### src/rtl/mmio_timer.sv
// Memory-mapped prescaled 32-bit timer with compare match, overflow flag and level interrupt.
// Responds on the data-memory bus inside a 32-byte word-aligned register window.
module mmio_timer #(
    parameter logic [31:0] BASE_ADDR  = 32'h0000_0400,
    parameter int          PRESCALE_W = 16
) (
    input  logic        clock,
    input  logic        reset,
    input  logic [31:0] address,
    input  logic [31:0] writeData,
    input  logic        memWrite,
    input  logic        memRead,
    output logic [31:0] readData,
    output logic        hit,
    output logic        irq
);

    localparam logic [2:0] SEL_CTRL     = 3'd0;
    localparam logic [2:0] SEL_PRESCALE = 3'd1;
    localparam logic [2:0] SEL_COUNT    = 3'd2;
    localparam logic [2:0] SEL_COMPARE  = 3'd3;
    localparam logic [2:0] SEL_STATUS   = 3'd4;

    logic [2:0]            ctrl_q,     ctrl_d;
    logic [PRESCALE_W-1:0] prescale_q, prescale_d;
    logic [PRESCALE_W-1:0] pre_cnt_q,  pre_cnt_d;
    logic [31:0]           count_q,    count_d;
    logic [31:0]           compare_q,  compare_d;
    logic [1:0]            status_q,   status_d;

    logic [2:0] sel;
    logic       wr_en;
    logic       wr_ctrl, wr_prescale, wr_count, wr_compare, wr_status;
    logic       tick;
    logic       match_set, ovf_set;

    assign sel   = address[4:2];
    assign hit   = (address[31:5] == BASE_ADDR[31:5]) && (address[1:0] == 2'b00);
    assign wr_en = hit && memWrite;

    assign wr_ctrl     = wr_en && (sel == SEL_CTRL);
    assign wr_prescale = wr_en && (sel == SEL_PRESCALE);
    assign wr_count    = wr_en && (sel == SEL_COUNT);
    assign wr_compare  = wr_en && (sel == SEL_COMPARE);
    assign wr_status   = wr_en && (sel == SEL_STATUS);

    assign irq = ctrl_q[2] & status_q[0];

    // NOTE: every signal driven in always_comb gets a default first so no latch is inferred.
    always_comb begin
        readData = 32'd0;
        if (hit && memRead) begin
            case (sel)
                SEL_CTRL:     readData = {29'd0, ctrl_q};
                SEL_PRESCALE: readData = 32'(prescale_q);
                SEL_COUNT:    readData = count_q;
                SEL_COMPARE:  readData = compare_q;
                SEL_STATUS:   readData = {30'd0, status_q};
                default:      readData = 32'd0;
            endcase
        end
    end

    // Reconfiguring CTRL or PRESCALE restarts the prescale period and suppresses that edge's tick.
    always_comb begin
        tick      = 1'b0;
        pre_cnt_d = pre_cnt_q;
        if (!ctrl_q[0] || wr_ctrl || wr_prescale) begin
            pre_cnt_d = '0;
        end else if (pre_cnt_q == prescale_q) begin
            pre_cnt_d = '0;
            tick      = 1'b1;
        end else begin
            pre_cnt_d = pre_cnt_q + 1'b1;
        end
    end

    always_comb begin
        ctrl_d     = wr_ctrl     ? writeData[2:0]            : ctrl_q;
        prescale_d = wr_prescale ? writeData[PRESCALE_W-1:0] : prescale_q;
        compare_d  = wr_compare  ? writeData                 : compare_q;
        count_d    = count_q;
        match_set  = 1'b0;
        ovf_set    = 1'b0;
        if (wr_count) begin
            count_d = writeData;
        end else if (tick) begin
            if (count_q == compare_q) begin
                match_set = 1'b1;
                count_d   = ctrl_q[1] ? 32'd0 : count_q + 32'd1;
            end else if (count_q == 32'hFFFF_FFFF) begin
                ovf_set = 1'b1;
                count_d = 32'd0;
            end else begin
                count_d = count_q + 32'd1;
            end
        end
        // Hardware set dominates a simultaneous write-1-clear.
        status_d = (status_q & ~(wr_status ? writeData[1:0] : 2'b00)) | {ovf_set, match_set};
    end

    // NOTE: sequential state uses non-blocking assignments so all registers update together.
    always_ff @(posedge clock) begin
        if (reset) begin
            ctrl_q     <= '0;
            prescale_q <= '0;
            pre_cnt_q  <= '0;
            count_q    <= 32'd0;
            compare_q  <= 32'hFFFF_FFFF;
            status_q   <= '0;
        end else begin
            ctrl_q     <= ctrl_d;
            prescale_q <= prescale_d;
            pre_cnt_q  <= pre_cnt_d;
            count_q    <= count_d;
            compare_q  <= compare_d;
            status_q   <= status_d;
        end
    end

endmodule

### config.mk
export PLATFORM = ihp-sg13g2
export DESIGN_NAME = mmio_timer
export DESIGN_NICKNAME = d
export VERILOG_FILES = /design/src/rtl/mmio_timer.sv
export SDC_FILE = /design/constraint.sdc
export NUM_CORES = 1
export LEC_CHECK = 0
export BUFFER_PORTS_ARGS = -buffer_cell sg13g2_buf_1
export CAP_MARGIN = 20
export CORE_ASPECT_RATIO = 0.6
export CORE_MARGIN = 18
export CORE_UTILIZATION = 60
export CTS_BUF_LIST = sg13g2_buf_4 sg13g2_buf_8 sg13g2_buf_16
export DETAILED_ROUTE_END_ITERATION = 16
export PLACE_DENSITY = 0.84
export SYNTH_ARGS = -nofsm -noshare
export SYNTH_HDL_FRONTEND = slang
export SYNTH_SLANG_ARGS = --single-unit
### constraint.sdc
create_clock -name clock -period 4.1 [get_ports clock]
set_input_delay 1.025 -clock clock [delete_from_list [all_inputs] [get_ports clock]]
set_output_delay 1.025 -clock clock [all_outputs]
set_load 0.02 [all_outputs]
[After elaboration in Yosys (flattened, before gate mapping)]
Cells that the tools add are included.
Word-level totals
  register bits after elaboration: 101
  bits of input ports: 68
  output and inout bits: 34
  logic and storage cells: 52
Cells by class
  add/subtract/negate cells: 2
  equal/unequal tests: 8
  multiplexer cells: 17
  bitwise operators: 4
  reduce and logical (&&, ||, !) cells: 15
Operators with widths (number)
  two-way mux 32 bit: 6
  case mux 32 bit (5 select lines): 1
  adder 32 x 1 -> 32 bit, second input constant: 1
  equality test 32 bit: 1
  equality test 32 bit, second input constant: 1
  equality test 27 x 6 -> 1 bit, second input constant: 1
  adder 16 x 1 -> 16 bit, second input constant: 1
  equality test 16 bit: 1
  two-way mux 1 bit: 9
  logical AND 1 bit: 8
  equality test 3 x 2 -> 1 bit, second input constant: 2
  equality test 3 x 1 -> 1 bit, second input constant: 1
  equality test 3 bit, second input constant: 1
  logical NOT 3 bit: 1
  OR reduction 3 bit: 1
  bitwise AND 2 bit: 1
  logical NOT 2 bit: 1
  logical OR 1 bit: 2
  two-way mux 2 bit: 1
  NOT 2 bit: 1
  bitwise OR 2 bit: 1
  nonzero test 2 bit: 1
  bitwise AND 1 bit: 1
  logical NOT 1 bit: 1

[Depth between registers and ports, before layout]
  word-level depth: 10
  gate-level depth with buffers: 10
  mapped depth without buffers: 7

[Worst setup path before layout]
No wires, ideal clock.
  path kind: input to output
  from: in address[9]
  to: out readData[21]
  arrival time: 2230 ps
  required time: 3075 ps
  path slack: 845 ps
  stages on the path: 7
  buffers on the path: 2
  path through: nor4_2 nand4_1 nor4_2 nand2_1 buf_1 buf_1 nor2_1
Between the ends
  word-level cells in the longest chain between the ends: 4
RTL lines
  from (decl): line 9  | input logic [31:0] address,
  equality test 27 x 6 -> 1 bit: line 38  | assign hit = (address[31:5] == BASE_ADDR[31:5]) && (address[1:0] == 2'b00);
  logical AND 1 bit: line 38
  named net hit: line 14  | output logic hit,
  logical AND 1 bit: line 52  | if (hit && memRead) begin
  two-way mux 32 bit: line 52
  to (decl): line 13  | output logic [31:0] readData,
The timed path passes the listed nets, and every way through them passes these cells.

[Worst setup path in the final report]
  from: in address[9]
  to: out readData[21]
Between the ends
  word-level cells in the longest chain between the ends: 4
RTL lines (line)
  equality test 27 x 6 -> 1 bit: 38
  logical AND 1 bit: 38
  logical AND 1 bit: 52
  two-way mux 32 bit: 52
Every way passes these cells.

==> reports/qor.txt <==
status: finished, violations left
failing checks: max-fanout violations
Seq pwr share: 56.8%
Well Taps: 0
syn_area_per_cell: 14.8 µm²
CTS Buf Count: 17
Seq. cell area: 4950 µm²
Die Wd: 222 µm
Critical Path AT: 2.63 ns
Post-CTS Resized: 0
Worst-Margin Slew: 0.597 ns
reg2reg setup slack: 1.90 ns
Ports: 102
WS Path Type: input port to output port
Clk pwr share: 39.8%
fin crit period: 3.66 ns
Primary FF master, synth: dfrbpq_1
Max Used Layer: Metal5
CP dominant cell by count: buf_1
Die ar.: 32700 µm²
row count: 29
Rel. slew slack: 76.2%
total track usage: 12.2%
combinational share of power: 3.4%
worst skew pair latency: 0.30 ns
Final HPWL DP: 23500 µm
crit path cell chain: buf_1 > nor4_2 > nand4_1 > nor4_2 > nand2_1 > buf_1 > nor2_1 > buf_1
Pwr per Cell Area: 160 nW/µm²
worst hold path class: flip-flop to flip-flop
CP Max Fanout: 8
Distinct cells, synth: 35
Lkg Pwr: 445 nW
share of cells above drive strength 1: 4.88%
Hold Path End: status_q[1]$_SDFF_PP0_
slowest cell on the critical path: nand2_1
hold path startpoint: status_q[1]$_SDFF_PP0_
Slew Viols, Final: 0
CP Launch Type: input port
drt first pass iters: 4
final setup fails: 0
via/cell ratio: 6.26
antenna-violating nets left: 0
Yosys reg bits: 101
Clock Skews: 0.00593 ns
Placed Area: 13400 µm²
hold buffers post-CTS: 0
synth-to-layout area growth: 14.3%
area share of the largest cell type after synthesis: 39.8%
R2R cell count: 8
max-fanout violation count: 1
grt ovf: 0
Root Driver: buf_8
Metal2 Routed Length: 12800 µm
Worst-path clk slew: 0.03 ns
FMAX: 273 MHz
initial DRC count: 481
Cell Int Power: 1.90 mW
Setup Buffers After CTS: 0
core area: 20300 µm²
largest net degree at the start of global routing: 17
H-tree levels: 4
Peak VDD IR: 2.62 mV
sw frac: 16.0%
# port buffers: 101
final hold vios: 0
ant diodes: 0
TritonCTS clock tree: built
Longest Clk Path Bufs: 2
Worst R2R Start: count_q[19]$_SDFFE_PP0P_
Psw: 0.363 mW
post-route cell area: 14200 µm²
RSZ-0062 raised after global routing: no
sum of negative setup slack: 0 ns
vias in the first global route: 6867
Metal3 wire len: 15100 µm
fill count: 1021
ranking of synthesized cells by area: dfrbpq_1 40%, nand3_1 6.4%, nand2_1 6.3%
Sink Count: 101
post-synthesis sequential area ratio: 39.8%
Cells after Synth: 840
DRC violations left: 0
Initial Utilization: 61.2%
Tcrit/Tclk final: 89.2%
antenna violations before repair: 0
die height: 147 µm
worst hold stages: 2
FF-to-FF End: count_q[24]$_SDFFE_PP0P_
first-pass GRT wire length: 46200 µm
max incr delay on CP: 0.41 ns
Design Power: 2.27 mW
Synth area leader: dfrbpq_1
Nets: 1105
vias: 6543
maxcap violations: 0
area occupied by multi-input gates: 6410 µm²
wire length on Metal4: 1150 µm
critical path required time: 3.07 ns
Final Core Density: 69.9%
Yosys warning count: 1
Critical Path End Type: output port
Wirelength per Cell: 28.2 µm
final wirelength: 29500 µm
GP Congestion: 0.612
synthesized area: 12400 µm²
worst max-delay path by stage:
stage,from,end,cells past startpoint
6_report,address[9],readData[21],8
3_3_place_gp,address[9],readData[16],8
3_5_place_dp,address[9],readData[10],8
4_1_cts,address[9],readData[19],8
5_1_grt,address[9],readData[19],8
2_1_floorplan,address[9],readData[21],7
layer usage:
metal,GRT usage [%],vias up
Metal1,-,3301
Metal2,25.5,2974
Metal3,22.8,244
Metal4,0.258,24
Metal5,0.420,-
cell families (layout without fill, tap and decap cells):
| kind of cell | after synthesis | in the layout | share of synthesized area (%) |
|---|---|---|---|
| simple gates | 406 | 406 | 29.1 |
| compound gates | 144 | 144 | 12.1 |
| buf+inv | 104 | 210 | 8.53 |
| flops | 101 | 101 | 39.8 |
| xor+xnor | 65 | 65 | 7.60 |
| mux | 19 | 19 | 2.78 |
| other cells | 1 | 101 | 0.0584 |
cell usage in the layout (no fill, tap or decap), types with 8 or more instances in the layout:
cell,count
buf_1,167
dfrbpq_1,101
nand2_2,12
nor4_1,10
tiehi,101
o21ai_1,32
mux2_1,19
nor2b_1,8
nor3_1,15
a221oi_1,8
nor2_1,78
and3_1,8
inv_1,24
xnor2_1,54
a21oi_2,11
xor2_1,11
nand3_1,88
a22oi_1,53
a21oi_1,39
nand2_1,108
nand4_1,29
and2_1,18
buf_16,16
synthesized netlist by cell type, drive strengths merged (11+ instances only):
cell and instances:
a21oi 50, xor2 11, o21ai 32, buf 91
mux2 19, xnor2 54, and2 18, nor3 16
nand2 120, nand3 88, nor2 80, a22oi 53
nor4 15, inv 13, dfrbpq 101, nand4 29
worst max-delay path: cells and delay by family:
family / cells / cell delay, ns
buffers and inverters: 3 / 0.44
and+or+nand+nor: 5 / 1.16
through the flow:
| step | setup WS, ns | std cells | hold slack, ns |
|---|---|---|---|
| after floorplan | 0.845 | 940 | 0.281 |
| after global placement | 0.511 | 1018 | 0.298 |
| after detailed placement | 0.448 | 1018 | 0.301 |
| after CTS | 0.408 | 1046 | 0.309 |
| after global routing | 0.215 | 1046 | 0.334 |
| final | 0.442 | 1046 | 0.316 |
flip-flops by register name, summed over array words and instances (netlist names):
name	count
compare_q	32
prescale_q	16
ctrl_q	3
count_q	32
pre_cnt_q	16
status_q	2
layout make-up:
cell class / instances / area share (%)
clock buffer: 17 / 5.28
clock inverter: 11 / 0.422
inverter: 13 / 0.498
multi-input combinational: 634 / 45.1
sequential: 101 / 34.8
tie: 101 / 5.16
timing repair buffer: 169 / 8.66
power groups by stage:
stage                     Combinational (mW)  Clock [mW]  Sequential (mW)
after floorplan                       0.0390           0             1.30
after global placement                0.0723           0             1.30
after detailed placement              0.0730           0             1.30
after CTS                             0.0734       0.909             1.29
after global routing                  0.0844       0.950             1.29
final                                 0.0765       0.903             1.29
(Power assumes the default switching activity.)
